==> src/rtl/seven_segment_mux.sv <==
// Time-multiplexed seven-segment driver: scans DIGITS hex digits one slot at a
// time, with per-digit decimal points, leading-zero blanking and PWM dimming.
// Inputs are latched only at the frame boundary, so a frame never shows a mix
// of old and new values.
module seven_segment_mux #(
    parameter int DIGITS         = 4,
    parameter int DIV_WIDTH      = 16,
    parameter int BRIGHT_WIDTH   = 4,
    parameter int SEG_ACTIVE_LOW = 1,
    parameter int AN_ACTIVE_LOW  = 1
) (
    input  logic                    i_clk,
    input  logic                    i_Reset_n,
    input  logic [4*DIGITS-1:0]     i_Data,
    input  logic [DIGITS-1:0]       i_Dp,
    input  logic                    i_Blank_Zero,
    input  logic [BRIGHT_WIDTH-1:0] i_Brightness,
    output logic [DIGITS-1:0]       o_Chosen_Segment,
    output logic [7:0]              o_SevenSegmentDisplay,
    output logic                    o_Frame_Start
);

    localparam int IDX_W = (DIGITS > 1) ? $clog2(DIGITS) : 1;
    localparam logic [IDX_W-1:0]  LAST_IDX = IDX_W'(DIGITS - 1);
    // XOR masks that turn internal active-high patterns into pin polarity;
    // they are also the "everything off" pin values.
    localparam logic [DIGITS-1:0] AN_OFF   = (AN_ACTIVE_LOW != 0) ? '1 : '0;
    localparam logic [7:0]        SEG_OFF  = (SEG_ACTIVE_LOW != 0) ? 8'hFF : 8'h00;

    // Scan state
    logic [DIV_WIDTH-1:0]    presc_q, presc_d;
    logic [IDX_W-1:0]        idx_q, idx_d;
    logic                    frame_start;

    // Shadow copies of the inputs, refreshed once per frame
    logic [4*DIGITS-1:0]     data_q, data_d;
    logic [DIGITS-1:0]       dp_q, dp_d;
    logic                    blank_q, blank_d;
    logic [BRIGHT_WIDTH-1:0] bright_q, bright_d;

    // Registered pin drivers
    logic [DIGITS-1:0]       an_q, an_d;
    logic [7:0]              seg_q, seg_d;
    logic                    frame_q;

    // Per-digit views of the value being displayed this frame
    logic [3:0]              nib [DIGITS];
    logic [DIGITS-1:0]       nib_nz;
    logic [BRIGHT_WIDTH-1:0] phase;

    // Active-high abcdefg pattern (a on bit 0) for one hex digit
    function automatic logic [6:0] hex_to_seg(input logic [3:0] v);
        logic [6:0] s;
        case (v)
            4'h0: s = 7'h3F;
            4'h1: s = 7'h06;
            4'h2: s = 7'h5B;
            4'h3: s = 7'h4F;
            4'h4: s = 7'h66;
            4'h5: s = 7'h6D;
            4'h6: s = 7'h7D;
            4'h7: s = 7'h07;
            4'h8: s = 7'h7F;
            4'h9: s = 7'h6F;
            4'hA: s = 7'h77;
            4'hB: s = 7'h7C;
            4'hC: s = 7'h39;
            4'hD: s = 7'h5E;
            4'hE: s = 7'h79;
            default: s = 7'h71;
        endcase
        return s;
    endfunction

    // The _d shadow values are used below so that digit 0 of a new frame
    // already shows the value captured at that frame's start.
    for (genvar gi = 0; gi < DIGITS; gi++) begin : g_nib
        assign nib[gi]    = data_d[4*gi +: 4];
        assign nib_nz[gi] = |data_d[4*gi +: 4];
    end

    assign phase = presc_q[DIV_WIDTH-1 -: BRIGHT_WIDTH];

    // Prescaler/digit advance and frame-boundary capture of the inputs
    always_comb begin
        frame_start = (presc_q == '0) && (idx_q == '0);
        presc_d     = presc_q + DIV_WIDTH'(1);
        idx_d       = idx_q;
        if (&presc_q) begin
            idx_d = (idx_q == LAST_IDX) ? '0 : idx_q + IDX_W'(1);
        end
        data_d   = data_q;
        dp_d     = dp_q;
        blank_d  = blank_q;
        bright_d = bright_q;
        if (frame_start) begin
            data_d   = i_Data;
            dp_d     = i_Dp;
            blank_d  = i_Blank_Zero;
            bright_d = i_Brightness;
        end
    end

    // Decode the current digit, apply blanking and PWM, convert to pin polarity
    always_comb begin
        logic              upper_zero;
        logic [7:0]        seg_hi;
        logic [DIGITS-1:0] an_hot;
        upper_zero = 1'b1;
        for (int k = 0; k < DIGITS; k++) begin
            if ((k >= int'(idx_q)) && nib_nz[k]) begin
                upper_zero = 1'b0;
            end
        end
        seg_hi = {dp_d[idx_q], hex_to_seg(nib[idx_q])};
        // A blanked digit keeps its decimal point
        if (blank_d && (idx_q != '0) && upper_zero) begin
            seg_hi[6:0] = '0;
        end
        an_hot = DIGITS'(1) << idx_q;
        if (phase > bright_d) begin
            an_hot = '0;
            seg_hi = '0;
        end
        an_d  = an_hot ^ AN_OFF;
        seg_d = seg_hi ^ SEG_OFF;
    end

    // State and output registers with synchronous active-low reset
    always_ff @(posedge i_clk) begin
        if (!i_Reset_n) begin
            presc_q  <= '0;
            idx_q    <= '0;
            data_q   <= '0;
            dp_q     <= '0;
            blank_q  <= 1'b0;
            bright_q <= '0;
            an_q     <= AN_OFF;
            seg_q    <= SEG_OFF;
            frame_q  <= 1'b0;
        end else begin
            presc_q  <= presc_d;
            idx_q    <= idx_d;
            data_q   <= data_d;
            dp_q     <= dp_d;
            blank_q  <= blank_d;
            bright_q <= bright_d;
            an_q     <= an_d;
            seg_q    <= seg_d;
            frame_q  <= frame_start;
        end
    end

    assign o_Chosen_Segment      = an_q;
    assign o_SevenSegmentDisplay = seg_q;
    assign o_Frame_Start         = frame_q;

endmodule
==> config.mk <==
export PLATFORM = asap7
export DESIGN_NAME = seven_segment_mux
export DESIGN_NICKNAME = d
export VERILOG_FILES = /design/src/rtl/seven_segment_mux.sv
export SDC_FILE = /design/constraint.sdc
export NUM_CORES = 1
export LEC_CHECK = 0
export ABC_AREA = 1
export BUFFER_PORTS_ARGS = -buffer_cell BUFx2_ASAP7_75t_R
export CAP_MARGIN = 10
export CORE_UTILIZATION = 50
export CORNER = WC
export DETAILED_ROUTE_END_ITERATION = 12
export PLACE_DENSITY = 0.74
export SLEW_MARGIN = 20
export SYNTH_ARGS = -nofsm -noshare
export SYNTH_HDL_FRONTEND = slang
export SYNTH_SLANG_ARGS = --single-unit
==> constraint.sdc <==
# times in ps, capacitances in fF
create_clock -name i_clk -period 1520 [get_ports i_clk]
set_input_delay 304 -clock i_clk [delete_from_list [all_inputs] [get_ports i_clk]]
set_output_delay 304 -clock i_clk [all_outputs]
set_load 1 [all_outputs]
## Word level (Yosys, flattened, before mapping)

Memory sizes are Yosys's and may differ from the RTL's.
Index checks and enable logic that the tools add are counted.

| storage, ports and cells | value |
|---|---|
| flip-flop bits (word level) | 56 |
| memory bits (read-only) | 112 |
| bits of input ports | 27 |
| output and inout port bits | 13 |
| logic and storage cells | 54 |
| memories | 1 |

Memories:

| name | depth | width | read ports | clocked after memory_dff | write ports | line | source |
|---|---|---|---|---|---|---|---|
| (name not given) | 16 | 7 | 1 | 0 | 0 | 54 | `case (v)` |

| operators by class | value |
|---|---|
| add/subtract/negate cells | 2 |
| order comparisons | 6 |
| equality and inequality tests | 1 |
| shift operators | 1 |
| muxes and demuxes | 17 |
| bitwise operators | 3 |
| reductions and logical operators | 14 |

Operators with widths:

| operator | number |
|---|---|
| $mux W4 | 5 |
| $add A16 B1 Y16 const B | 1 |
| $logic_not A16 Y1 | 1 |
| $mux W16 | 1 |
| $reduce_and A16 Y1 | 1 |
| $reduce_or A4 Y1 | 4 |
| $bmux W4 S2 | 1 |
| $mux W8 | 1 |
| $not A8 Y8 | 1 |
| $mux W7 | 1 |
| $logic_and A1 B1 Y1 | 6 |
| $mux W1 | 6 |
| $ge A1 B2 Y1 const A | 2 |
| $gt A4 B4 Y1 | 1 |
| $not A4 Y4 | 1 |
| $shl A1 B2 Y4 const A | 1 |
| $ge A3 B3 Y1 const B | 1 |
| $lt A2 B3 Y1 const B | 1 |
| $not A2 Y3 | 1 |
| $add A2 B1 Y2 const B | 1 |
| $bmux W1 S2 | 1 |
| $eq A2 B2 Y1 const B | 1 |
| $ge A2 B2 Y1 const A | 1 |
| $logic_not A2 Y1 | 1 |
| 2 further kinds | 2 |

## Logic depth before layout (Yosys ltp)

Gate-level depths: netlist of the first run.

| depth | value |
|---|---|
| depth after elaboration | 13 |
| gate-level depth with buffers | 15 |
| mapped depth without buffers | 12 |

## Worst setup path after synthesis of the first run

OpenSTA, ideal clock, no wires.

| timing path | value |
|---|---|
| path type | input-to-reg |
| from | input i_Data[5] |
| to | register seg_q[0] (netlist: o_SevenSegmentDisplay[0]) |
| setup time | 29.9 ps |
| arrival time | 536.6 ps |
| required time | 1490.1 ps |
| setup slack | 953.5 ps |
| cell stages on the path | 9 |
| cell sequence | INVx1 NOR3x1 OAI21x1 NAND2x1 NOR2x2 NAND2x1 NAND2x2 OAI21x1 OAI21x1 |

| between the ends | value |
|---|---|
| longest elaborated chain between the ends | 10 |

Ends and longest elaborated chain:

| what | line | source |
|---|---|---|
| start: declaration | 14 | `input logic [4*DIGITS-1:0] i_Data,` |
| $mux W16 * | 96 | `if (frame_start) begin` |
| parallel branches: the longest is 6 deep, another holds $mem_v2 Z16 W7 | n/a |  |
| $mux W7 * | 117 | `if (blank_d && (idx_q != '0) && upper_zero) begin` |
| $mux W8 * | 121 | `if (phase > bright_d) begin` |
| $not A8 Y8 (no line) * | n/a |  |
| end signal: assignment | 149 | `seg_q <= seg_d;` |
| end: declaration | 43 | `logic [7:0] seg_q, seg_d;` |

Every way passes the cells marked *. The select of a mux whose other input is x is not followed.
A chain may end at the register's enable or synchronous reset.

## Worst setup path after layout of the first run

| timing path | value |
|---|---|
| from | register idx_q[0] |
| to | register seg_q[4] (netlist: o_SevenSegmentDisplay[4]) |

| between the ends | value |
|---|---|
| longest elaborated chain between the ends | 13 |

Ends and longest elaborated chain:

| what | line | source |
|---|---|---|
| start: declaration | 32 | `logic [IDX_W-1:0] idx_q, idx_d;` |
| start signal: assignment | 143 | `idx_q <= idx_d;` |
| parallel branches: the longest is 11 deep, another holds $mem_v2 Z16 W7 | n/a |  |
| $mux W8 * | 121 |  |
| $not A8 Y8 (no line) * | n/a |  |

Marks and branches as above.

==> flow_summary.html, run 1 <==
<table>
<tr><th>Metric</th><th>Value</th></tr>
<tr><th colspan="2">Synth</th></tr>
<tr><td>Total number of yosys warnings</td><td>1</td></tr>
<tr><td>Biggest area consumer among synthesized cells</td><td>DFFHQNx1</td></tr>
<tr><td>Ys flop type</td><td>DFFHQNx1</td></tr>
<tr><td>Net Count, Synth</td><td>446</td></tr>
<tr><td>Synth top area share</td><td>0.314</td></tr>
<tr><td>Most numerous cell types in the synthesized netlist</td><td>INVx1, DFFHQNx1, NAND2x1, OAI21x1, NOR2x1</td></tr>
<tr><td>Library cell with the highest instance count after synthesis</td><td>INVx1</td></tr>
<tr><td>Largest cells by area after synthesis</td><td>DFFHQNx1, OAI21x1, NAND2x1, AOI21x1, NOR2x1</td></tr>
<tr><td>Number of distinct standard cells referenced by the synthesized netlist</td><td>29</td></tr>
<tr><td>Synthesized area</td><td>52.0 µm²</td></tr>
<tr><td>Gate count after technology mapping</td><td>419</td></tr>
<tr><td>Post-synthesis register bit count</td><td>56</td></tr>
<tr><td>Proportion of register bits with asynchronous set or reset after synthesis</td><td>0</td></tr>
<tr><td>Register area share after synthesis</td><td>0.314</td></tr>
<tr><td>Synthesized area divided by synthesized cell count</td><td>0.124 µm²</td></tr>
<tr><th colspan="2">Global routing</th></tr>
<tr><td>First-pass GRT wire length</td><td>1.44 mm</td></tr>
<tr><td>Total Routing Usage GR</td><td>0.0737</td></tr>
<tr><td>Overflow left after global routing</td><td>0</td></tr>
<tr><td>Pin count of the biggest net entering global routing</td><td>36</td></tr>
<tr><td>Via count of the first global-routing pass</td><td>3,151</td></tr>
<tr><th colspan="2">Die</th></tr>
<tr><td>Effective utilization at floorplan</td><td>0.513</td></tr>
<tr><td>Total I/O pin count</td><td>40</td></tr>
<tr><td>Height of the die</td><td>12.2 µm</td></tr>
<tr><td>Number of placement rows</td><td>37</td></tr>
<tr><td>Horizontal die dimension</td><td>12.2 µm</td></tr>
<tr><td>Core ar.</td><td>101 µm²</td></tr>
<tr><td>Area of the die</td><td>149 µm²</td></tr>
<tr><th colspan="2">Worst setup path</th></tr>
<tr><td>Worst setup EP type</td><td>register</td></tr>
<tr><td>Setup slack, reg-to-reg</td><td>711 ps</td></tr>
<tr><td>Top Family by Delay on Critical Path</td><td>simple AND/OR/NAND/NOR gates</td></tr>
<tr><td>Destination of the worst register-to-register timing path</td><td>o_SevenSegmentDisplay[4]$_SDFF_PN1_</td></tr>
<tr><td>Crit-path cells</td><td>NAND2x2, NOR3x2, INVx4, NOR2x2, NAND2x1, AOI21x1, NOR2x1, NAND2x2, INVx4, NAND2x1, AND2x2, OAI21x1</td></tr>
<tr><td>Kind of start point of the critical path</td><td>register</td></tr>
<tr><td>Depth of the worst register-to-register path</td><td>12</td></tr>
<tr><td>Max FO, Critical Path</td><td>24</td></tr>
<tr><td>Critical-path cell with the highest stage delay</td><td>DFFHQNx1</td></tr>
<tr><td>Crit path buf inv count</td><td>2</td></tr>
<tr><td>Worst reg2reg startpoint</td><td>idx_q[0]$_SDFFE_PN0P_</td></tr>
<tr><td>Crit path largest cell delay</td><td>133 ps</td></tr>
<tr><td>Type of the worst setup path</td><td>register to register</td></tr>
<tr><td>Critical path arrival</td><td>877 ps</td></tr>
<tr><td>Worst endpoint required time</td><td>1588 ps</td></tr>
<tr><th colspan="2">STA</th></tr>
<tr><td>Total count of max-transition violations in the final report</td><td>0</td></tr>
<tr><td>Final-report hold violation count</td><td>0</td></tr>
<tr><td>Total negative setup slack</td><td>0 ps</td></tr>
<tr><td>Setup repair after global routing missed its margin</td><td>false</td></tr>
<tr><td>Worst clock skew on the final layout</td><td>13.0 ps</td></tr>
<tr><td>Achievable frequency</td><td>1240 MHz</td></tr>
<tr><td>Relative slew margins</td><td>0.274</td></tr>
<tr><td>Final critical path time including I/O delays and setup</td><td>809 ps</td></tr>
<tr><td>Final worst hold slack</td><td>92.8 ps</td></tr>
<tr><td>Transition time at the pin with the least slew margin</td><td>232 ps</td></tr>
<tr><td>Number of failing setup endpoints in the final timing report</td><td>0</td></tr>
<tr><td>Share of the clock period used by the worst path</td><td>0.533</td></tr>
<tr><th colspan="2">CTS</th></tr>
<tr><td>CTS tree</td><td>done</td></tr>
<tr><td>Clock insertion delay at the later pin of the skew report</td><td>92 ps</td></tr>
<tr><td>Maximum number of buffers from clock root to sink</td><td>2</td></tr>
<tr><td>CTS Sinks</td><td>56</td></tr>
<tr><td>Library cell used as clock root buffer</td><td>BUFx2</td></tr>
<tr><td>H-tree level count</td><td>2</td></tr>
<tr><td>Number of hold buffers added after CTS</td><td>0</td></tr>
<tr><td>Postcts setup bufs</td><td>0</td></tr>
<tr><td>Number of buffers inserted during clock tree synthesis</td><td>5</td></tr>
<tr><td>CTS clock-pin slew for the worst setup and hold paths</td><td>78 ps</td></tr>
<tr><td>Post-CTS Resized</td><td>0</td></tr>
<tr><th colspan="2">Detailed routing</th></tr>
<tr><td>M4 layer wire length in the routed design</td><td>47 µm</td></tr>
<tr><td>DRC violations left</td><td>0</td></tr>
<tr><td>Final WL</td><td>850 µm</td></tr>
<tr><td>Post-detailed-route count of antenna-violating nets</td><td>0</td></tr>
<tr><td>M3 Wirelength</td><td>428 µm</td></tr>
<tr><td>1st-pass router iterations</td><td>4</td></tr>
<tr><td>M2 Routed Length</td><td>351 µm</td></tr>
<tr><td>Iteration-0 DRC Markers</td><td>80</td></tr>
<tr><td>Ratio of routed vias to standard cells</td><td>6.23</td></tr>
<tr><td>Total vias in the final route</td><td>3,247</td></tr>
<tr><td>WL/cell</td><td>1.63 µm</td></tr>
<tr><th colspan="2">Layout</th></tr>
<tr><td>Area growth from synthesis to final layout</td><td>6.72%</td></tr>
<tr><td>Post-layout utilization of the core</td><td>0.548</td></tr>
<tr><td>Cell area after layout</td><td>55.5 µm²</td></tr>
<tr><td>Fraction of layout cells with a size suffix above 1</td><td>0.233</td></tr>
<tr><td>Number of antenna cells inserted</td><td>0</td></tr>
<tr><td>Nets@finish</td><td>474</td></tr>
<tr><th colspan="2">Run</th></tr>
<tr><td># Max-Cap Violations</td><td>0</td></tr>
<tr><th colspan="2">Min path</th></tr>
<tr><td>Worst hold path cell count</td><td>3</td></tr>
<tr><td>Hold Crit Class</td><td>register to register</td></tr>
<tr><td>Sink of the worst hold path</td><td>data_q[2]$_SDFF_PN0_</td></tr>
<tr><td>Worst hold start</td><td>data_q[2]$_SDFF_PN0_</td></tr>
<tr><th colspan="2">Place</th></tr>
<tr><td>Final HPWL DP</td><td>655 µm</td></tr>
<tr><td>DP Area</td><td>54.9 µm²</td></tr>
<tr><td>Final GP Congestion</td><td>0.550</td></tr>
<tr><td>Count of port buffers added during placement</td><td>39</td></tr>
<tr><th colspan="2">Outcome</th></tr>
<tr><td>Outcome</td><td>complete, no violations</td></tr>
<tr><th colspan="2">Pwr</th></tr>
<tr><td>Power consumption</td><td>77.2 µW</td></tr>
<tr><td>Max rail drop VDD</td><td>0.593 mV</td></tr>
<tr><td>Leakage power figure</td><td>0.592 µW</td></tr>
<tr><td>Cell Pwr Density</td><td>1390 mW/mm²</td></tr>
</table>
[kinds of logic (layout without fill, tap and decap cells)]
group / count (synthesis) / count (layout) / synth area share
simple gates: 177 / 177 / 0.359
compound gates: 106 / 106 / 0.232
buf+inv: 80 / 108 / 0.0950
flops: 56 / 56 / 0.314
[how the worst max path moves through the flow]
| stage | slack (ps) | endpoint | startpoint | depth (start not counted) |
|---|---|---|---|---|
| after floorplan | 953 | o_SevenSegmentDisplay[0]$_SDFF_PN1_ | i_Data[5] | 9 |
| after global placement | 736 | o_SevenSegmentDisplay[3]$_SDFF_PN1_ | idx_q[0]$_SDFFE_PN0P_ | 12 |
| after detailed placement | 722 | o_SevenSegmentDisplay[3]$_SDFF_PN1_ | idx_q[0]$_SDFFE_PN0P_ | 12 |
| after CTS | 709 | o_SevenSegmentDisplay[3]$_SDFF_PN1_ | idx_q[0]$_SDFFE_PN0P_ | 12 |
| after global routing | 674 | o_SevenSegmentDisplay[3]$_SDFF_PN1_ | idx_q[0]$_SDFFE_PN0P_ | 12 |
| final | 711 | o_SevenSegmentDisplay[4]$_SDFF_PN1_ | idx_q[0]$_SDFFE_PN0P_ | 12 |
[power breakdown]
group / total, µW / leakage [µW] / internal (µW) / switching [µW]
Sequential: 38.3 / 0.157 / 37.3 / 0.897
Combinational: 23.4 / 0.426 / 8.88 / 14.1
Clock: 15.5 / 0.00990 / 5.33 / 10.2
Total: 77.2 / 0.592 / 51.5 / 25.2
[final cells by class]
cell class / count / area, µm²
Clock buffer: 7 / 0.642
Fill cell: 552 / 45.9
Inverter: 62 / 2.80
Multi-Input combinational cell: 283 / 30.8
Sequential cell: 56 / 16.3
Tap cell: 74 / 2.16
Timing Repair Buffer: 39 / 2.84
[flip-flops by register name, indices dropped and copies added, names as in the netlist]
signal and cells:
bright_q 4, dp_q 4, presc_q 16, o_Frame_Start 1
data_q 16, o_SevenSegmentDisplay 8, idx_q 2, blank_q 1
o_Chosen_Segment 4
[placed cells by master, fill, tap and decap left out]
master / synthesis / routed
AND3x1: 14 / 14
AOI22x1: 1 / 1
NOR2x2: 8 / 8
OR3x1: 3 / 3
NAND3x1: 17 / 17
BUFx10: 0 / 1
AO31x2: 1 / 1
AO21x1: 12 / 12
OA21x2: 11 / 11
OR2x2: 2 / 2
NAND3x2: 1 / 1
OAI21x1: 43 / 43
AND2x2: 25 / 25
DFFHQNx1: 56 / 56
BUFx2: 7 / 45
AOI21x1: 36 / 36
INVx1: 60 / 60
OA22x2: 1 / 1
NAND2x2: 6 / 6
INVx4: 2 / 2
AOI211x1: 1 / 1
NAND2x1: 49 / 49
NOR2x1: 41 / 41
NOR3x1: 10 / 10
NOR3x2: 1 / 1
[layer usage]
| layer | GRT usage | vias to the layer above | part of all wire |
|---|---|---|---|
| M1 | - | 1385 | - |
| M2 | 0.168 | 1729 | 0.41 |
| M3 | 0.149 | 105 | 0.50 |
| M4 | 0.0203 | 28 | 0.055 |
| M5 | 0.0199 | 0 | 0.027 |
| M6 | 0 | 0 | 0 |
| M7 | 0 | - | 0 |
[worst reg2reg max path, stage delays in order (launching register included)]
cell	delay, ps
DFFHQNx1	133
NAND2x2	59
NOR3x2	105
INVx4	109
NOR2x2	114
NAND2x1	62
AOI21x1	26
NOR2x1	29
NAND2x2	41
INVx4	31
NAND2x1	25
AND2x2	38
OAI21x1	18
[metrics by stage]
step	instances	worst slack, ps
3_5_place_dp	514	722
6_report	521	711
4_1_cts	521	709
3_3_place_gp	514	736
2_1_floorplan	419	953
5_1_grt	521	674
(Power assumes the default switching activity.)
==> run 2, diff against run 1 <==
--- a/config.mk
+++ b/config.mk
@@ -11,7 +11,7 @@
 export CORE_UTILIZATION = 50
 export CORNER = WC
 export DETAILED_ROUTE_END_ITERATION = 12
-export PLACE_DENSITY = 0.74
+export PLACE_DENSITY = 0.77
 export SLEW_MARGIN = 20
 export SYNTH_ARGS = -nofsm -noshare
 export SYNTH_HDL_FRONTEND = slang
==> constraint.sdc (replaced) <==
# times in ps, capacitances in fF
create_clock -name i_clk -period 730 [get_ports i_clk]
set_input_delay 146 -clock i_clk [delete_from_list [all_inputs] [get_ports i_clk]]
set_output_delay 146 -clock i_clk [all_outputs]
set_load 1 [all_outputs]
==> flow_summary.html, run 2 (same netlist as run 1, synthesis figures left out) <==
<table>
<tr><th>Metric</th><th>Value</th></tr>
<tr><th colspan="2">STA</th></tr>
<tr><td>Setup repair after global routing missed its margin</td><td>false</td></tr>
<tr><td>Worst clock skew on the final layout</td><td>10.9 ps (-2.13 ps)</td></tr>
<tr><td>Share of the clock period used by the worst path</td><td>0.946 (+0.414)</td></tr>
<tr><td>Transition time at the pin with the least slew margin</td><td>202 ps (-30.3 ps)</td></tr>
<tr><td>Achievable frequency</td><td>1450 MHz (+17%)</td></tr>
<tr><td>Total count of max-transition violations in the final report</td><td>0 (unchanged)</td></tr>
<tr><td>Relative slew margins</td><td>0.369 (+0.0947)</td></tr>
<tr><td>Total negative setup slack</td><td>0 ps (unchanged)</td></tr>
<tr><td>Final worst hold slack</td><td>90.4 ps (-2.42 ps)</td></tr>
<tr><td>Final-report hold violation count</td><td>0 (unchanged)</td></tr>
<tr><td>Number of failing setup endpoints in the final timing report</td><td>0 (unchanged)</td></tr>
<tr><td>Final critical path time including I/O delays and setup</td><td>691 ps (-119 ps)</td></tr>
<tr><th colspan="2">Pwr</th></tr>
<tr><td>Max rail drop VDD</td><td>1.07 mV (+80%)</td></tr>
<tr><td>Internal Pwr Total</td><td>108 µW (+110%)</td></tr>
<tr><td>Cell Pwr Density</td><td>2890 mW/mm² (+110%)</td></tr>
<tr><td>Part of the total power dissipated in sequential elements</td><td>0.492 (-0.004)</td></tr>
<tr><td>Net switching component of the power</td><td>53.3 µW (+110%)</td></tr>
<tr><td>Switch share</td><td>0.329 (+0.00360)</td></tr>
<tr><td>Leakage power figure</td><td>0.600 µW (+1.2%)</td></tr>
<tr><td>Power consumption</td><td>162 µW (+110%)</td></tr>
<tr><td>Fraction of power consumed by combinational cells</td><td>0.302 (about the same)</td></tr>
<tr><td>Clock power share</td><td>0.206 (+0.005)</td></tr>
<tr><th colspan="2">Worst setup path</th></tr>
<tr><td>Crit-path cells</td><td>NAND2x2, NOR3x2, INVx4, NOR2x2, NAND2x1, AOI21x1, NOR2x1, NAND2x2, INVx4, NAND2x1, AND2x2, OAI21x1</td></tr>
<tr><td>Top Family by Delay on Critical Path</td><td>simple AND/OR/NAND/NOR gates</td></tr>
<tr><td>Worst setup EP type</td><td>register</td></tr>
<tr><td>Kind of start point of the critical path</td><td>register</td></tr>
<tr><td>Max FO, Critical Path</td><td>23 (-4.2%)</td></tr>
<tr><td>Crit path buf inv count</td><td>2 (unchanged)</td></tr>
<tr><td>Beginning of the critical path</td><td>idx_q[0]$_SDFFE_PN0P_</td></tr>
<tr><td>Setup slack, reg-to-reg</td><td>39 ps (-671 ps)</td></tr>
<tr><td>Crit path largest cell delay</td><td>135 ps (+2 ps)</td></tr>
<tr><td>Critical-path cell with the highest stage delay</td><td>DFFHQNx1</td></tr>
<tr><td>Destination of the worst register-to-register timing path</td><td>o_SevenSegmentDisplay[4]$_SDFF_PN1_</td></tr>
<tr><td>Instance count on the critical path</td><td>12 (unchanged)</td></tr>
<tr><td>Worst reg2reg startpoint</td><td>idx_q[0]$_SDFFE_PN0P_</td></tr>
<tr><td>Critical path arrival</td><td>760 ps (-117 ps)</td></tr>
<tr><td>Depth of the worst register-to-register path</td><td>12 (unchanged)</td></tr>
<tr><td>Type of the worst setup path</td><td>register to register</td></tr>
<tr><td>Worst endpoint required time</td><td>800 ps (-788 ps)</td></tr>
<tr><td>Worst setup path end</td><td>o_SevenSegmentDisplay[4]$_SDFF_PN1_</td></tr>
<tr><th colspan="2">CTS</th></tr>
<tr><td>Number of hold buffers added after CTS</td><td>0 (unchanged)</td></tr>
<tr><td>Number of buffers inserted during clock tree synthesis</td><td>5 (unchanged)</td></tr>
<tr><td>H-tree level count</td><td>2 (unchanged)</td></tr>
<tr><td>Maximum number of buffers from clock root to sink</td><td>2 (unchanged)</td></tr>
<tr><td>CTS Sinks</td><td>56 (unchanged)</td></tr>
<tr><td>CTS tree</td><td>done</td></tr>
<tr><td>CTS clock-pin slew for the worst setup and hold paths</td><td>80 ps (+2 ps)</td></tr>
<tr><td>Postcts setup bufs</td><td>0 (unchanged)</td></tr>
<tr><td>Library cell used as clock root buffer</td><td>BUFx2</td></tr>
<tr><td>Clock insertion delay at the later pin of the skew report</td><td>88 ps (-3 ps)</td></tr>
<tr><th colspan="2">Detailed routing</th></tr>
<tr><td>WL/cell</td><td>1.64 µm (+0.80%)</td></tr>
<tr><td>Total vias in the final route</td><td>3,346 (+3.0%)</td></tr>
<tr><td>DRC violations left</td><td>0 (unchanged)</td></tr>
<tr><td>Ratio of routed vias to standard cells</td><td>6.36 (+2.1%)</td></tr>
<tr><td>Iteration-0 DRC Markers</td><td>63 (-21%)</td></tr>
<tr><td>1st-pass router iterations</td><td>3 (-1)</td></tr>
<tr><td>Final WL</td><td>865 µm (+1.8%)</td></tr>
<tr><td>Post-detailed-route count of antenna-violating nets</td><td>0 (unchanged)</td></tr>
<tr><th colspan="2">Global routing</th></tr>
<tr><td>Pin count of the biggest net entering global routing</td><td>36 (unchanged)</td></tr>
<tr><td>First-pass GRT wire length</td><td>1.46 mm (+0.97%)</td></tr>
<tr><td>Total Routing Usage GR</td><td>0.0735 (-0.000221)</td></tr>
<tr><td>Via count of the first global-routing pass</td><td>3,201 (+1.6%)</td></tr>
<tr><td>Overflow left after global routing</td><td>0 (unchanged)</td></tr>
<tr><th colspan="2">Run</th></tr>
<tr><td># Max-Cap Violations</td><td>0 (unchanged)</td></tr>
<tr><th colspan="2">Layout</th></tr>
<tr><td>Leading cell types in the layout, fill and taps excluded</td><td>INVx1, DFFHQNx1, NAND2x1, BUFx2, OAI21x1</td></tr>
<tr><td>Area growth from synthesis to final layout</td><td>7.51%</td></tr>
<tr><td>Fraction of layout cells with a size suffix above 1</td><td>0.239 (+0.00628)</td></tr>
<tr><td>Final std cells w/o fill</td><td>526 (+0.96%)</td></tr>
<tr><td>Number of antenna cells inserted</td><td>0 (unchanged)</td></tr>
<tr><td>Most common library cell in the layout ignoring fill and taps</td><td>INVx1</td></tr>
<tr><td>Nets@finish</td><td>478 (+0.84%)</td></tr>
<tr><th colspan="2">Place</th></tr>
<tr><td>Count of port buffers added during placement</td><td>39 (unchanged)</td></tr>
<tr><td>Final HPWL DP</td><td>676 µm (+3.1%)</td></tr>
<tr><td>Placed cell count</td><td>517 (+0.58%)</td></tr>
<tr><td>Final GP Congestion</td><td>0.552 (+0.36%)</td></tr>
<tr><th colspan="2">Die</th></tr>
<tr><td>Number of placement rows</td><td>37 (unchanged)</td></tr>
<tr><td>Effective utilization at floorplan</td><td>0.513 (unchanged)</td></tr>
<tr><td>Total I/O pin count</td><td>40 (unchanged)</td></tr>
<tr><td>Horizontal die dimension</td><td>12.2 µm (unchanged)</td></tr>
<tr><td>Height of the die</td><td>12.2 µm (unchanged)</td></tr>
<tr><td>Core ar.</td><td>101 µm² (unchanged)</td></tr>
<tr><td>Area of the die</td><td>149 µm² (unchanged)</td></tr>
<tr><th colspan="2">Min path</th></tr>
<tr><td>Hold Crit Class</td><td>input port to register</td></tr>
<tr><th colspan="2">Outcome</th></tr>
<tr><td>Outcome</td><td>complete, no violations</td></tr>
</table>
-- run 2: cell count changes in the layout (fill, tap and decap cells not counted) --
cell,delta
INVx3,+1
NOR2x1,+1
BUFx2,+1
BUFx3,+2
-- run 2: timing repair --
action,in CTS,in global routing
endpoints found under the hold margin,0,0
endpoints found under the setup margin,0,3
resized for setup,0,0
-- run 2: stage by stage --
step | instance area [µm²] | worst slack [ps] | utilization
final | 55.9 | 39.4 | 0.552
after global routing | 55.9 | 9.43 | 0.552
after floorplan | 52.0 | 204 | -
after detailed placement | 55.1 | 27.5 | 0.544
after CTS | 55.9 | 12.1 | 0.551
after global placement | 55.1 | 41.3 | 0.544
-- run 2: power by group through the flow --
| stage | sequential, µW | combinational, µW | clock (µW) |
|---|---|---|---|
| floorplan | 82.4 | 43.8 | 0 |
| global placement | 82.5 | 48.4 | 0 |
| detailed placement | 82.5 | 48.8 | 0 |
| CTS | 79.7 | 48.9 | 34.0 |
| global route | 79.9 | 51.7 | 35.6 |
| finish | 79.7 | 48.8 | 33.3 |
-- run 2: worst min path at each step --
stage	startpoint	end	slack, ps	cells past startpoint
finish	i_Data[2]	data_q[2]$_SDFF_PN0_	90	3
global route	i_Data[2]	data_q[2]$_SDFF_PN0_	88	3
CTS	i_Data[2]	data_q[2]$_SDFF_PN0_	90	3
detailed placement	data_q[3]$_SDFF_PN0_	data_q[3]$_SDFF_PN0_	95	3
global placement	data_q[2]$_SDFF_PN0_	data_q[2]$_SDFF_PN0_	93	3
floorplan	data_q[2]$_SDFF_PN0_	data_q[2]$_SDFF_PN0_	92	3
-- run 2: cell type report --
type | count | area, µm²
fillers | 521 | 45.5
multi-input cells | 284 | 30.9
flip-flops and latches | 56 | 16.3
repair buffers | 42 | 3.09
inverters | 62 | 2.80
well taps | 74 | 2.16
clock buffers | 7 | 0.642
clock inverters | 1 | 0.0729
-- run 2: worst min-delay path, stage by stage --
cell     delay, ps
BUFx2           26
NAND2x1         25
AOI21x1         17
-- run 2: routing by layer --
metal  track usage  routed length, µm  vias to the layer above
M1               -                  -                     1395
M2           0.171                332                     1782
M3           0.149                440                      144
M4          0.0203                 70                       25
M5          0.0155                 21                        0
M6               0                  0                        0
M7               0                  0                        -
